<file path="config.mk">
export PLATFORM = asap7
export DESIGN_NAME = per2axi_res_channel_pipe
export DESIGN_NICKNAME = d
export VERILOG_FILES = /design/src/rtl/per2axi_res_channel_pipe.sv
export SDC_FILE = /design/constraint.sdc
export NUM_CORES = 1
export LEC_CHECK = 0
export BUFFER_PORTS_ARGS = -buffer_cell BUFx2_ASAP7_75t_R
export CAP_MARGIN = 25
export CORE_MARGIN = 1
export CORE_UTILIZATION = 45
export CORNER = TC
export CTS_CLUSTER_SIZE = 8
export DETAILED_ROUTE_END_ITERATION = 6
export HOLD_SLACK_MARGIN = 2.0
export PLACE_DENSITY = 0.84
export SYNTH_ARGS = -nofsm -noshare
export SYNTH_HDL_FRONTEND = slang
export SYNTH_SLANG_ARGS = --single-unit
</file>
<file path="constraint.sdc">
# times in ps, capacitances in fF
create_clock -name clk_i -period 320 [get_ports clk_i]
set_input_delay 48 -clock clk_i [delete_from_list [all_inputs] [get_ports clk_i]]
set_output_delay 48 -clock clk_i [all_outputs]
set_load 5 [all_outputs]
</file>
<file path="src/rtl/per2axi_res_channel_pipe.sv">
// Peripheral response pipe: round-robin merge of AXI R/B, per-ID 32-bit lane FIFOs, registered response.
// Optional per-core xresp outputs are enabled by defining PER2AXI_XRESP_EN.
module per2axi_res_channel_pipe #(
  parameter int NB_CORES       = 4,
  parameter int PER_ID_WIDTH   = 5,
  parameter int AXI_ADDR_WIDTH = 32,
  parameter int AXI_DATA_WIDTH = 64,
  parameter int AXI_ID_WIDTH   = 3,
  parameter int AXI_USER_WIDTH = 6,
  parameter int NB_OUTSTANDING = 2
) (
  input  logic                      clk_i,
  input  logic                      rst_i,
  output logic                      per_slave_r_valid_o,
  output logic                      per_slave_r_opc_o,
  output logic [PER_ID_WIDTH-1:0]   per_slave_r_id_o,
  output logic [31:0]               per_slave_r_rdata_o,
  output logic [NB_CORES-1:0]       axi_xresp_slverr_o,
  output logic [NB_CORES-1:0]       axi_xresp_valid_o,
  input  logic                      axi_master_r_valid_i,
  input  logic [AXI_DATA_WIDTH-1:0] axi_master_r_data_i,
  input  logic [1:0]                axi_master_r_resp_i,
  input  logic                      axi_master_r_last_i,
  input  logic [AXI_ID_WIDTH-1:0]   axi_master_r_id_i,
  input  logic [AXI_USER_WIDTH-1:0] axi_master_r_user_i,
  output logic                      axi_master_r_ready_o,
  input  logic                      axi_master_b_valid_i,
  input  logic [1:0]                axi_master_b_resp_i,
  input  logic [AXI_ID_WIDTH-1:0]   axi_master_b_id_i,
  input  logic [AXI_USER_WIDTH-1:0] axi_master_b_user_i,
  output logic                      axi_master_b_ready_o,
  input  logic                      trans_req_i,
  input  logic                      trans_we_i,
  input  logic [AXI_ID_WIDTH-1:0]   trans_id_i,
  input  logic [AXI_ADDR_WIDTH-1:0] trans_add_i,
  output logic                      lane_fifo_ovf_o,
  output logic                      lane_fifo_udf_o
);

  localparam int LANES = AXI_DATA_WIDTH / 32;
  localparam int LW    = $clog2(LANES);
  localparam int LWW   = (LW > 0) ? LW : 1;
  localparam int PW    = (NB_OUTSTANDING > 1) ? $clog2(NB_OUTSTANDING) : 1;
  localparam int DEPTH = 1 << PW;
  localparam int CW    = $clog2(NB_OUTSTANDING + 1);

  function automatic logic [PER_ID_WIDTH-1:0] id_onehot(input logic [AXI_ID_WIDTH-1:0] id);
    logic [PER_ID_WIDTH-1:0] v;
    for (int p = 0; p < PER_ID_WIDTH; p++) v[p] = (int'(id) == p);
    return v;
  endfunction

  function automatic logic [PW-1:0] ptr_inc(input logic [PW-1:0] p);
    return (int'(p) == NB_OUTSTANDING - 1) ? '0 : p + PW'(1);
  endfunction

  logic                w_both;
  logic                w_gnt_r;
  logic                w_gnt_b;
  logic                r_last_b;
  logic [NB_CORES-1:0] w_rid_vec;
  logic [NB_CORES-1:0] w_push_vec;
  logic [LWW-1:0]      w_lane;
  logic                w_ovf_evt;
  logic                w_udf_evt;
  logic [31:0]         w_rdata_sel;
  logic                r_valid;
  logic                r_opc;
  logic [PER_ID_WIDTH-1:0] r_id;
  logic [31:0]         r_rdata;
  logic                r_ovf;
  logic                r_udf;

  assign w_both = axi_master_r_valid_i & axi_master_b_valid_i;

  // Grant: lone valid wins; on contention serve the channel not served last time
  always_comb begin
    w_gnt_r = 1'b0;
    w_gnt_b = 1'b0;
    if (rst_i) begin
      w_gnt_r = 1'b0;
      w_gnt_b = 1'b0;
    end else if (w_both) begin
      w_gnt_r = r_last_b;
      w_gnt_b = ~r_last_b;
    end else begin
      w_gnt_r = axi_master_r_valid_i;
      w_gnt_b = axi_master_b_valid_i;
    end
  end

  assign axi_master_r_ready_o = w_gnt_r;
  assign axi_master_b_ready_o = w_gnt_b;

  // Round-robin pointer; reset value makes R the first contended winner
  always_ff @(posedge clk_i) begin
    if (rst_i) begin
      r_last_b <= 1'b1;
    end else if (w_both) begin
      r_last_b <= w_gnt_b;
    end else begin
      r_last_b <= r_last_b;
    end
  end

  // Per-ID decode of the R id and of read pushes
  always_comb begin
    w_rid_vec  = '0;
    w_push_vec = '0;
    for (int i = 0; i < NB_CORES; i++) begin
      w_rid_vec[i]  = (int'(axi_master_r_id_i) == i);
      w_push_vec[i] = trans_req_i & ~trans_we_i & (int'(trans_id_i) == i);
    end
  end

  generate
    if (LW > 0) begin : g_lane_fifo
      logic [LW-1:0]       r_mem  [NB_CORES][DEPTH];
      logic [PW-1:0]       r_wptr [NB_CORES];
      logic [PW-1:0]       r_rptr [NB_CORES];
      logic [CW-1:0]       r_cnt  [NB_CORES];
      logic [NB_CORES-1:0] w_full;
      logic [NB_CORES-1:0] w_empty;
      logic [NB_CORES-1:0] w_pop;
      logic [NB_CORES-1:0] w_push_ok;
      logic [LW-1:0]       w_push_lane;

      assign w_push_lane = trans_add_i[LW+1:2];

      // Pop only on the last beat; a pop frees room for a same-cycle push to a full FIFO
      always_comb begin
        w_full    = '0;
        w_empty   = '0;
        w_pop     = '0;
        w_push_ok = '0;
        for (int i = 0; i < NB_CORES; i++) begin
          w_full[i]    = (int'(r_cnt[i]) == NB_OUTSTANDING);
          w_empty[i]   = (r_cnt[i] == '0);
          w_pop[i]     = w_gnt_r & axi_master_r_last_i & w_rid_vec[i] & ~w_empty[i];
          w_push_ok[i] = w_push_vec[i] & (~w_full[i] | w_pop[i]);
        end
      end

      // Head lane of the responding ID; lane 0 when that FIFO is empty
      always_comb begin
        w_lane = '0;
        for (int i = 0; i < NB_CORES; i++) begin
          w_lane = (w_rid_vec[i] & ~w_empty[i]) ? r_mem[i][r_rptr[i]] : w_lane;
        end
        w_udf_evt = w_gnt_r & ~|(w_rid_vec & ~w_empty);
        w_ovf_evt = |(w_push_vec & ~w_push_ok);
      end

      // Lane storage; stale entries are harmless because pointers reset
      always_ff @(posedge clk_i) begin
        for (int i = 0; i < NB_CORES; i++) begin
          if (w_push_ok[i]) begin
            r_mem[i][r_wptr[i]] <= w_push_lane;
          end else begin
            r_mem[i][r_wptr[i]] <= r_mem[i][r_wptr[i]];
          end
        end
      end

      // FIFO pointers and occupancy
      always_ff @(posedge clk_i) begin
        if (rst_i) begin
          for (int i = 0; i < NB_CORES; i++) begin
            r_wptr[i] <= '0;
            r_rptr[i] <= '0;
            r_cnt[i]  <= '0;
          end
        end else begin
          for (int i = 0; i < NB_CORES; i++) begin
            r_wptr[i] <= w_push_ok[i] ? ptr_inc(r_wptr[i]) : r_wptr[i];
            r_rptr[i] <= w_pop[i] ? ptr_inc(r_rptr[i]) : r_rptr[i];
            case ({w_push_ok[i], w_pop[i]})
              2'b10:   r_cnt[i] <= r_cnt[i] + CW'(1);
              2'b01:   r_cnt[i] <= r_cnt[i] - CW'(1);
              default: r_cnt[i] <= r_cnt[i];
            endcase
          end
        end
      end
    end else begin : g_single_lane
      assign w_lane    = '0;
      assign w_ovf_evt = 1'b0;
      assign w_udf_evt = 1'b0;
    end
  endgenerate

  // 32-bit lane select from the R data bus
  always_comb begin
    w_rdata_sel = axi_master_r_data_i[31:0];
    for (int l = 1; l < LANES; l++) begin
      w_rdata_sel = (int'(w_lane) == l) ? axi_master_r_data_i[32*l +: 32] : w_rdata_sel;
    end
  end

  // Sticky FIFO error flags
  always_ff @(posedge clk_i) begin
    if (rst_i) begin
      r_ovf <= 1'b0;
      r_udf <= 1'b0;
    end else begin
      r_ovf <= r_ovf | w_ovf_evt;
      r_udf <= r_udf | w_udf_evt;
    end
  end

  // Registered peripheral response: one pulse per handshake, all-zero otherwise
  always_ff @(posedge clk_i) begin
    if (rst_i) begin
      r_valid <= 1'b0;
      r_opc   <= 1'b0;
      r_id    <= '0;
      r_rdata <= 32'h0000_0000;
    end else if (w_gnt_r) begin
      r_valid <= 1'b1;
      r_opc   <= axi_master_r_resp_i[1];
      r_id    <= id_onehot(axi_master_r_id_i);
      r_rdata <= w_rdata_sel;
    end else if (w_gnt_b) begin
      r_valid <= 1'b1;
      r_opc   <= axi_master_b_resp_i[1];
      r_id    <= id_onehot(axi_master_b_id_i);
      r_rdata <= {31'b0, ~axi_master_b_resp_i[0]};
    end else begin
      r_valid <= 1'b0;
      r_opc   <= 1'b0;
      r_id    <= '0;
      r_rdata <= 32'h0000_0000;
    end
  end

  assign per_slave_r_valid_o = r_valid;
  assign per_slave_r_opc_o   = r_opc;
  assign per_slave_r_id_o    = r_id;
  assign per_slave_r_rdata_o = r_rdata;
  assign lane_fifo_ovf_o     = r_ovf;
  assign lane_fifo_udf_o     = r_udf;

`ifdef PER2AXI_XRESP_EN
  logic [NB_CORES-1:0] w_bid_vec;
  logic [NB_CORES-1:0] r_xresp;
  logic                w_unused;

  always_comb begin
    w_bid_vec = '0;
    for (int i = 0; i < NB_CORES; i++) w_bid_vec[i] = (int'(axi_master_b_id_i) == i);
  end

  // SLVERR marker for the responding core, aligned with the response pulse
  always_ff @(posedge clk_i) begin
    if (rst_i) begin
      r_xresp <= '0;
    end else if (w_gnt_r && (axi_master_r_resp_i == 2'b10)) begin
      r_xresp <= w_rid_vec;
    end else if (w_gnt_b && (axi_master_b_resp_i == 2'b10)) begin
      r_xresp <= w_bid_vec;
    end else begin
      r_xresp <= '0;
    end
  end

  assign axi_xresp_slverr_o = r_xresp;
  assign axi_xresp_valid_o  = r_xresp;
  assign w_unused = ^{axi_master_r_user_i, axi_master_b_user_i, trans_add_i, w_push_vec};
`else
  logic w_unused;
  assign axi_xresp_slverr_o = '0;
  assign axi_xresp_valid_o  = '0;
  assign w_unused = ^{axi_master_r_user_i, axi_master_b_user_i, trans_add_i,
                      axi_master_r_resp_i[0], w_push_vec};
`endif

endmodule

</file>
**Yosys cells after proc, flatten, opt, wreduce, memory -nomap -nowiden**

Memory sizes are Yosys's and may differ from the RTL's.
Cells that the tools add are included.

- Memories kept: 4
- Memory bits (writable): 24
- Flip-flop bits (word level): 42
- Output and inout port bits: 51
- Logic and storage cells: 305
- Bits of input ports: 128

Memory list:

| name | words | bits a word | rd ports | clocked after Yosys merged registers in | wr ports | RTL line | source |
|---|---|---|---|---|---|---|---|
| g_lane_fifo.r_cnt | 4 | 2 | 4 | 0 | 4 | 121 | `logic [CW-1:0] r_cnt [NB_CORES];` |
| g_lane_fifo.r_mem | 4 | 2 | 4 | 0 | 4 | 118 | `logic [LW-1:0] r_mem [NB_CORES][DEPTH];` |
| g_lane_fifo.r_rptr | 4 | 1 | 4 | 0 | 4 | 120 | `logic [PW-1:0] r_rptr [NB_CORES];` |
| g_lane_fifo.r_wptr | 4 | 1 | 4 | 0 | 4 | 119 | `logic [PW-1:0] r_wptr [NB_CORES];` |

- $lt $le $gt $ge: 12
- $add $sub $neg: 16
- Reductions and logical operators: 18
- Muxes and demuxes: 144
- Bitwise logic cells: 81
- Equality and inequality tests: 23

Operator list:

| cell | count |
|---|---|
| $mux W1 | 116 |
| $mux W32 | 2 |
| $mux W2 | 20 |
| $or A1 B1 Y1 | 34 |
| $and A1 B1 Y1 | 24 |
| $eq A3 B3 Y1 const B | 8 |
| $eq A2 B2 Y1 const B | 8 |
| $ge A2 B2 Y1 const B | 8 |
| $not A1 Y2 | 8 |
| $not A1 Y1 | 11 |
| $mux W5 | 2 |
| $eq A3 B2 Y1 const B | 3 |
| $logic_not A3 Y1 | 3 |
| $add A1 B1 Y1 const B | 8 |
| $add A2 B1 Y2 const B | 4 |
| $and A4 B4 Y4 | 2 |
| $eq A2 B1 Y1 const B | 4 |
| $logic_not A2 Y1 | 4 |
| $lt A2 B1 Y1 const B | 4 |
| $not A4 Y4 | 2 |
| $reduce_or A2 Y1 | 4 |
| $reduce_or A4 Y1 | 2 |
| $sub A2 B1 Y2 const B | 4 |
| $demux W1 S1 | 4 |
| 2 further kinds | 5 |

**Logic depth before layout (Yosys ltp)**

Gate-level depths: netlist of run 1.

- Depth in word-level cells: 15
- Depth in mapped cells: 8
- Gate-level depth less buffers: 6

**Least setup slack after synthesis of run 1**

OpenSTA, ideal clock, no wires.

- Path type: reg-to-reg
- From: memory g_lane_fifo.r_cnt[3][0] (netlist bit)
- To: register r_rdata[18] (netlist: per_slave_r_rdata_o[18])
- Clock period less this slack: 276.5 ps
- Arrival time: 257.7 ps
- Path slack: 43.5 ps
- Required time: 301.2 ps
- Cell stages (with the launch flop): 8
- Path buffers: 2
- Library setup time: 18.8 ps
- Cell sequence: DFFHQNx1 > NAND2x1 > AND4x1 > BUFx3 > AO32x1 > BUFx3 > OA21x2 > OA21x2

RTL lines:

| what | RTL line | source |
|---|---|---|
| start, declared | 121 |  |
| end signal, assigned | 222 | `r_rdata <= w_rdata_sel;` |
| end signal, assigned | 227 | `r_rdata <= {31'b0, ~axi_master_b_resp_i[0]};` |
| end, declared | 70 | `logic [31:0] r_rdata;` |

**Final worst setup path of run 1**

- From: register r_last_b
- To: output axi_master_r_ready_o

- Word-level cells in the longest chain between the ends: 2

RTL lines:

| what | RTL line | source |
|---|---|---|
| start, declared | 60 | `logic r_last_b;` |
| start signal, assigned | 100 | `r_last_b <= w_gnt_b;` |
| start signal, assigned | 102 | `r_last_b <= r_last_b;` |
| $mux W1 | 83 | `end else if (w_both) begin` |
| $mux W1 | 80 | `if (rst_i) begin` |
| end, declared | 26 | `output logic axi_master_r_ready_o,` |

Every way passes these cells.

==> metrics.txt, run 1 <==
M2 WL=459 um; Crit. End Element=output port; pin count of the biggest net entering global routing=33; grt ovf=0; Horiz. Die Dim=12.7 um; Mapped Area=51.6 sq um; RSZ-0062 raised after global routing=no; fmax=3320 MHz; Post-synth ARST share=0%; Req. time, crit path=272 ps; worst flop-to-flop path startpoint=g_lane_fifo.r_cnt[2][1]; root buf cell=BUFx4; HPWL after DPL=907 um; power per cell area=8640 nW/um^2; Commonest cells post-synth=75 x INVx1, 66 x DFFHQNx1, 63 x OA21x2, 39 x AND3x1, 23 x AO21x1; Final GP Congestion=0.516; Starting Density=46.1%; register share of total power=47.6%; reg2reg path depth=6; status=finished clean; Clock Sinks=66; Core ar.=112 sq um; fillers=560; Lkg Pwr=62.1 nW; switch share=27.0%; top post-synthesis cells by area=DFFHQNx1 37%, OA21x2 12%, AND3x1 6.6%; Post-Syn Instances=431; Final #Nets=681; combinational power share=16.8%; Routed WL=1180 um; P_int=0.000401 W; worst-path fanout max=6; Hold Path Class=input pin to register; synth warn=1; final period utilization=94.0%; post-synthesis cell type count=30; FF+latch count, synth=66; # DRC=0; Synth top area share=37.3%; Final TNS setup=0 ps; Starting DRT DRC Count=55; hold_sp=axi_master_b_resp_i[1]; worst-skew pair later-pin latency=62 ps; Yosys top cell by area=DFFHQNx1; Power, Total=0.000550 W; share of cells above drive strength 1=44.8%; fin. max-slew vios=0; first-pass GRT wire length=1880 um; area delta synth->final=23.3%; total track usage=8.78%; clock power share=35.6%; overall die height=12.7 um; DR WL/cell=1.85 um; Routed M4 length=150 um; number of I/O pins=179; Main synth FF type=DFFHQNx1; hold depth=2; startpoint class of the critical path=register; worst IR drop on VDD=3800 uV; Num CTS Buffers=9; worst path arrival time=253 ps; Hold Fails Final Rpt=0; DRT antenna net count=0; CP Class=register to output port; Antenna diodes=0; top-count cell post-synth=INVx1; sequential cell area=19.2 sq um; skew final=4.17 ps; Avg Cell Area, Syn=0.120 sq um; slack of the worst reg-to-reg path=35 ps; worst slew pin tran=63.7 ps; DR pass1 iterations=4; CTS tree=built; port buffer count=126; H-tree levels=3; number of global-route vias before repair=4022; Rows=39; max_slew headroom=80.1%; sequential fraction of the synthesis area=37.3%; full die area=162 sq um; DR vias=4251; Psw=0.000149 W; DR WL M3=522 um; Final setup viols=0; multi-input logic area=26.0 sq um; Critical Path Source=r_last_b; clock buffer depth=2; Max Cap Viol=0; clock-pin slew on the worst setup and hold paths=24 ps; vias per cell=6.68; Final Critical Period=301 ps
-- final timing paths --
kind,to
min reg2reg,lane_fifo_udf_o
max,axi_master_r_ready_o
max reg2reg,per_slave_r_rdata_o[0]
min,per_slave_r_opc_o
-- cells in the final DEF, fill, tap and decap left out, types with 6 or more instances in the layout --
cell type  count
INVx1         75
DFFHQNx1      66
AO21x1        23
OR4x1          8
NAND2x1        7
AND2x2        11
AND4x1        18
AND3x1        39
OA21x2        63
OAI21x1        7
AOI21x1       14
TIELOx1        8
OR3x1         17
NOR2x1         7
OA211x2        7
XNOR2x2        7
BUFx3          6
BUFx2        127
BUFx4          9
-- kinds of logic after synthesis --
family | Yosys count | share of synthesized area, %
AND/OR/NAND/NOR | 119 | 21.4
buffers and inverters | 110 | 12.3
AO/OA/AOI/OAI | 128 | 26.8
flip-flops | 66 | 37.3
XOR/XNOR | 7 | 2.17
other | 1 | 0.0847
-- worst max-delay path: stages, from the launching register on --
cell      delay (ps)
DFFHQNx1          56
AND2x2            27
OR3x1             39
INVx1             29
BUFx2             37
-- routing by layer --
layer / vias to the layer above / GRT usage (%) / part of all wire [%]
M7: - / 0 / 0
M6: 0 / 0 / 0
M5: 0 / 2.75 / 3.8
M4: 52 / 3.27 / 13
M3: 305 / 15.7 / 44
M2: 2191 / 21.6 / 39
M1: 1703 / - / -
-- registers in the layout (all words and copies together), names as in the netlist --
signal	cells
g_lane_fifo.r_rptr	4
r_last_b	1
per_slave_r_opc_o	1
g_lane_fifo.r_wptr	4
per_slave_r_rdata_o	32
per_slave_r_valid_o	1
per_slave_r_id_o	5
lane_fifo_udf_o	1
g_lane_fifo.r_mem	8
g_lane_fifo.r_cnt	8
lane_fifo_ovf_o	1
-- timing repair --
action | in CTS | in global routing
resized for setup | 0 | 0
hold endpoints to repair | 0 | 1
hold buffers | 0 | 1
setup buffers | 1 | 0
setup endpoints to repair | 1 | 0
-- area by class of cell --
cell class              count  area share [%]
clock inverters             5           0.618
inverters                  76            5.24
clock buffers              11            2.45
flip-flops and latches     66            30.2
tie cells                   8           0.549
multi-input cells         254            40.8
well taps                  78            3.57
repair buffers            138            16.5
-- power by group through the flow --
stage	logic [W]	clock network [W]	registers (W)
detailed placement	0.0000915	0	0.000272
CTS	0.0000926	0.000197	0.000262
global route	0.0000966	0.000206	0.000262
finish	0.0000924	0.000196	0.000262
global placement	0.0000903	0	0.000272
floorplan	0.0000619	0	0.000272
-- metrics by stage --
step                      setup slack, ps  instances  hold WS, ps  utilization, %  area, sq um
after global placement               29.7        618         54.2            55.0         61.6
final                                19.2        636         5.84            56.9         63.7
after detailed placement             28.8        618         55.2            55.0         61.6
after global routing                 9.60        636         2.14            56.9         63.7
after CTS                            18.4        635         2.52            56.8         63.6
after floorplan                      43.5        438         52.0               -         51.9
Note: power is estimated with default switching activity, not from simulation.
==> run 2: changes to the inputs <==
--- a/constraint.sdc
+++ b/constraint.sdc
@@ -4,2 +4,2 @@
 set_output_delay 48 -clock clk_i [all_outputs]
-set_load 5 [all_outputs]
+set_load 10 [all_outputs]
==> metrics.txt, run 2 (synthesis results as in run 1) <==
fin. max-slew vios=0 (unchanged); combinational power share=19.4% (+2.6 points); CP Class=register to output port; max reg flops=32 (unchanged); final setup margin=23.0 ps (+3.87 ps); worst path arrival time=249 ps (-4 ps); Power, Total=0.000564 W (+2.5%); area delta synth->final=23.1%; Final Critical Period=297 ps (-3.87 ps); max_slew headroom=80.0% (about the same); DP Worst Slack=29.0 ps (+0.163 ps); switch share=27.7% (+0.66 points); skew final=4.53 ps (+0.357 ps); clock-pin slew on the worst setup and hold paths=22 ps (about the same); worst-path fanout max=5 (-1); share of cells above drive strength 1=44.7% (-0.099 points); final period utilization=92.8% (-1.2 points); CTS tree=built; Crit. End Element=output port; number of I/O pins=179 (unchanged); Psw=0.000156 W (+5.0%); worst-skew pair later-pin latency=62 ps (about the same); Final TNS setup=0 ps (unchanged); Num CTS Buffers=9 (unchanged); Final setup viols=0 (unchanged); fillers=575 (+2.7%); dpl cell area=61.5 sq um (about the same); first-pass GRT wire length=1860 um (-0.80%); P_int=0.000408 W (+1.5%); Final #Nets=681 (unchanged); DR vias=4280 (+0.68%); Starting DRT DRC Count=49 (-11%); clock power share=34.1% (-1.5 points); Max Cap Viol=0 (unchanged); Hold Fails Final Rpt=0 (unchanged); port buffer count=126 (unchanged); final instance area=63.6 sq um (-0.16%); Req. time, crit path=272 ps (about the same); Routed WL=1170 um (-0.34%); Lkg Pwr=61.8 nW (-0.45%); Starting Density=46.1% (unchanged); startpoint class of the critical path=register; vias per cell=6.74 (+0.84%); root buf cell=BUFx4; Clock Sinks=66 (unchanged); grt ovf=0 (unchanged); H-tree levels=3 (unchanged); M4 usage=2.69% (-0.59 points); DR pass1 iterations=4 (unchanged); most frequent cells in the layout=127 x BUFx2, 75 x INVx1, 66 x DFFHQNx1; worst slew pin tran=63.9 ps (+0.233 ps); full die area=162 sq um (unchanged); pin count of the biggest net entering global routing=33 (unchanged); # DRC=0 (unchanged); total track usage=8.68% (-0.099 points); status=finished clean; Core ar.=112 sq um (unchanged); commonest non-fill, non-tap cell in the layout=BUFx2; number of global-route vias before repair=4156 (+3.3%); Rows=39 (unchanged); HPWL after DPL=894 um (-1.4%); M2 Track Usage GR=20.5% (-1.1 points); RSZ-0062 raised after global routing=no; Antenna diodes=0 (unchanged); DRT antenna net count=0 (unchanged); fmax=3370 MHz (+1.3%); clock buffer depth=2 (unchanged); M3 Use GR=16.0% (+0.22 points); Final GP Congestion=0.518 (+0.56%); worst IR drop on VDD=4310 uV (+13%); overall die height=12.7 um (unchanged); power per cell area=8860 nW/um^2 (+2.6%); Horiz. Die Dim=12.7 um (unchanged); Hold Path Class=input pin to register; DR WL/cell=1.85 um (-0.18%); register share of total power=46.5% (-1.1 points); layer with the highest usage=M2
run 2: cell count changes in the layout (fill, tap and decap cells not counted):
cell,previous run,this run
BUFx10,1,0
BUFx3,6,8
BUFx4f,0,4
BUFx6f,5,4
INVx3,4,0
INVx5,1,0
run 2: per-layer routing:
layer,part of all wire (%),routed length [um]
M7,0,0
M4,12,140
M3,44,521
M2,38,451
M5,5.0,59
M6,0,0
run 2: layout make-up:
class / instances / area (sq um) / share of cell area, %
clock buffer: 15 / 1.90 / 2.98
inverter: 76 / 3.34 / 5.25
multi-input combinational: 254 / 26.0 / 40.9
sequential: 66 / 19.2 / 30.3
tap: 78 / 2.27 / 3.58
tie: 8 / 0.350 / 0.550
timing repair buffer: 138 / 10.5 / 16.5
run 2: power by group through the flow:
| stage | registers (W) | clock network [W] | logic [W] |
|---|---|---|---|
| 3_5_place_dp | 0.000272 | 0 | 0.000108 |
| 4_1_cts | 0.000262 | 0.000194 | 0.000108 |
| 3_3_place_gp | 0.000272 | 0 | 0.000107 |
| 2_1_floorplan | 0.000272 | 0 | 0.0000785 |
| 6_report | 0.000262 | 0.000192 | 0.000109 |
| 5_1_grt | 0.000262 | 0.000202 | 0.000113 |
run 2: repair_timing:
action,in CTS,in global routing
gates cloned,0,0
pin swaps,0,0
setup buffers,0,1
gates resized for setup,1,0
hold endpoints to repair,0,1
hold buffers,0,1
setup endpoints to repair,1,1
run 2: through the flow:
step	hold WS, ps	cells	utilization, %
floorplan	52.0	438	-
global placement	54.0	618	54.9
detailed placement	54.9	618	54.9
CTS	2.64	633	56.6
global route	2.75	635	56.8
finish	5.37	635	56.8
run 2: worst max-delay path, stage by stage (launching register included):
cell and delay, ps:
DFFHQNx1 54, AND2x2 27, OR3x1 40, INVx1 27, BUFx3 37
run 2: final timing paths:
| check | end | startpoint | slack, ps | depth (start not counted) |
|---|---|---|---|---|
| worst max-delay path | axi_master_r_ready_o | r_last_b | 23 | 4 |
| worst max register to register | per_slave_r_rdata_o[0] | g_lane_fifo.r_cnt[2][0] | 41 | 6 |
| worst min register to register | lane_fifo_udf_o | lane_fifo_udf_o | 55 | 1 |
| worst min-delay path | per_slave_r_opc_o | axi_master_b_resp_i[1] | 5 | 2 |
==> run 3: changes to the inputs <==
Settings changed: CORE_UTILIZATION 45 to 49, CTS_CLUSTER_DIAMETER from default to 20, PLACE_DENSITY 0.84 to 0.9.
==> metrics.txt, run 3 (synthesis results as in run 1) <==
fillers=514 (-11%); sequential cell area=19.2 sq um (unchanged); grt ovf=0 (unchanged); Placed Instances=615 (-0.49%); multi-input logic area=26.0 sq um (unchanged); Req. time, crit path=272 ps (about the same); worst-skew pair later-pin latency=64 ps (+2 ps); Starting Density=50.7% (+4.5 points); Rows=37 (-5.1%); Final GP Congestion=0.545 (+5.2%); worst slew pin tran=62.4 ps (-1.50 ps); fin. max-slew vios=0 (unchanged); Hold Fails Final Rpt=0 (unchanged); Core ar.=102 sq um (-9.0%); status=finished clean; DRT antenna net count=0 (unchanged); final period utilization=92.5% (-0.26 points); power per cell area=8410 nW/um^2 (-5.1%); number of I/O pins=179 (unchanged); max reg flops=32 (unchanged); fmax=3380 MHz (+0.28%); Routed WL=1180 um (+0.43%); share of cells above drive strength 1=45.3% (+0.57 points); Final Critical Period=296 ps (-0.833 ps); max_slew headroom=80.5% (+0.47 points); H-tree levels=3 (unchanged); # DRC=0 (unchanged); Finished Layout Cells=635 (unchanged); skew final=6.37 ps (+1.84 ps); overall die height=12.3 um (-3.5%); Clock Sinks=66 (unchanged); Num CTS Buffers=9 (unchanged); RSZ-0062 raised after global routing=no; DP Worst Slack=26.1 ps (-2.95 ps); full die area=150 sq um (-6.9%); startpoint class of the critical path=register; Max Cap Viol=0 (unchanged); clock-pin slew on the worst setup and hold paths=32 ps (+10 ps); area delta synth->final=22.7%; DR vias=4260 (-0.47%); Power, Total=0.000533 W (-5.5%); final setup margin=23.9 ps (+0.833 ps); worst IR drop on VDD=3790 uV (-12%); Lkg Pwr=61.6 nW (-0.41%); Final setup viols=0 (unchanged); vias per cell=6.71 (-0.47%); number of global-route vias before repair=3916 (-5.8%); worst path arrival time=248 ps (about the same); Final #Nets=685 (+0.59%); CP Class=register to output port; Hold Path Class=input pin to register; Antenna diodes=0 (unchanged); DR WL/cell=1.86 um (+0.43%); worst-path fanout max=6 (+1); clock buffer depth=2 (unchanged); CTS tree=built; HPWL after DPL=925 um (+3.5%); hold slack=11.4 ps (+6.02 ps); total track usage=9.34% (+0.66 points); Final TNS setup=0 ps (unchanged); root buf cell=BUFx2; most frequent cells in the layout=139 x BUFx2, 74 x INVx1, 66 x DFFHQNx1; DR pass1 iterations=4 (unchanged); Starting DRT DRC Count=91 (+86%); port buffer count=126 (unchanged); Crit. End Element=output port; Horiz. Die Dim=12.3 um (-3.5%); first-pass GRT wire length=1830 um (-1.9%); pin count of the biggest net entering global routing=33 (unchanged); commonest non-fill, non-tap cell in the layout=BUFx2
run 3: cell types whose count changed in the layout (fill, tap and decap cells not counted), sizes merged:
cell,before,now
BUF,153,154
INV,76,79
run 3: worst max-delay path: stages, from the launching register on:
cell and delay (ps):
DFFHQNx1 58, AND2x2 26, OR3x1 41, INVx2 23
BUFx3 35
run 3: what timing repair did:
action / CTS / global route
pin swaps: 0 / 0
hold buffers: 1 / 3
gates resized for setup: 1 / 1
setup buffers: 1 / 0
endpoints found under the setup margin: 1 / 1
hold endpoints to repair: 1 / 5
run 3: per-layer routing:
layer	up-vias	track usage, %	routed length [um]
M1	1710	-	-
M3	277	18.0	531
M5	0	3.71	67
M6	0	0	0
M2	2208	20.8	421
M4	65	3.32	157
M7	-	0	0
run 3: stage by stage:
stage	util (%)	cell area (sq um)
floorplan	-	51.9
global placement	60.2	61.4
detailed placement	60.2	61.4
CTS	61.9	63.1
global route	62.1	63.4
finish	62.1	63.4
run 3: worst paths after layout:
kind | cells after the start | slack, ps | to | start
worst min register to register | 1 | 60 | lane_fifo_udf_o | lane_fifo_udf_o
worst max register to register | 6 | 38 | per_slave_r_rdata_o[21] | g_lane_fifo.r_cnt[3][0]
worst min-delay path | 3 | 11 | per_slave_r_id_o[4] | axi_master_b_id_i[0]
worst max-delay path | 4 | 24 | axi_master_r_ready_o | r_last_b
run 3: cell type report:
class,instances,area share (%)
repair buffers,142,16.9
clock inverters,3,0.391
tie cells,8,0.552
clock buffers,12,2.02
flip-flops and latches,66,30.4
inverters,76,5.29
multi-input cells,254,41.0
well taps,74,3.41
run 3: power breakdown:
group | leakage [nW] | switching [W] | internal (W)
Clock | 1.82 | 0.0000897 | 0.0000722
Sequential | 14.7 | 0.00000437 | 0.000257
Combinational | 45.1 | 0.0000667 | 0.0000429
Total | 61.6 | 0.000161 | 0.000372
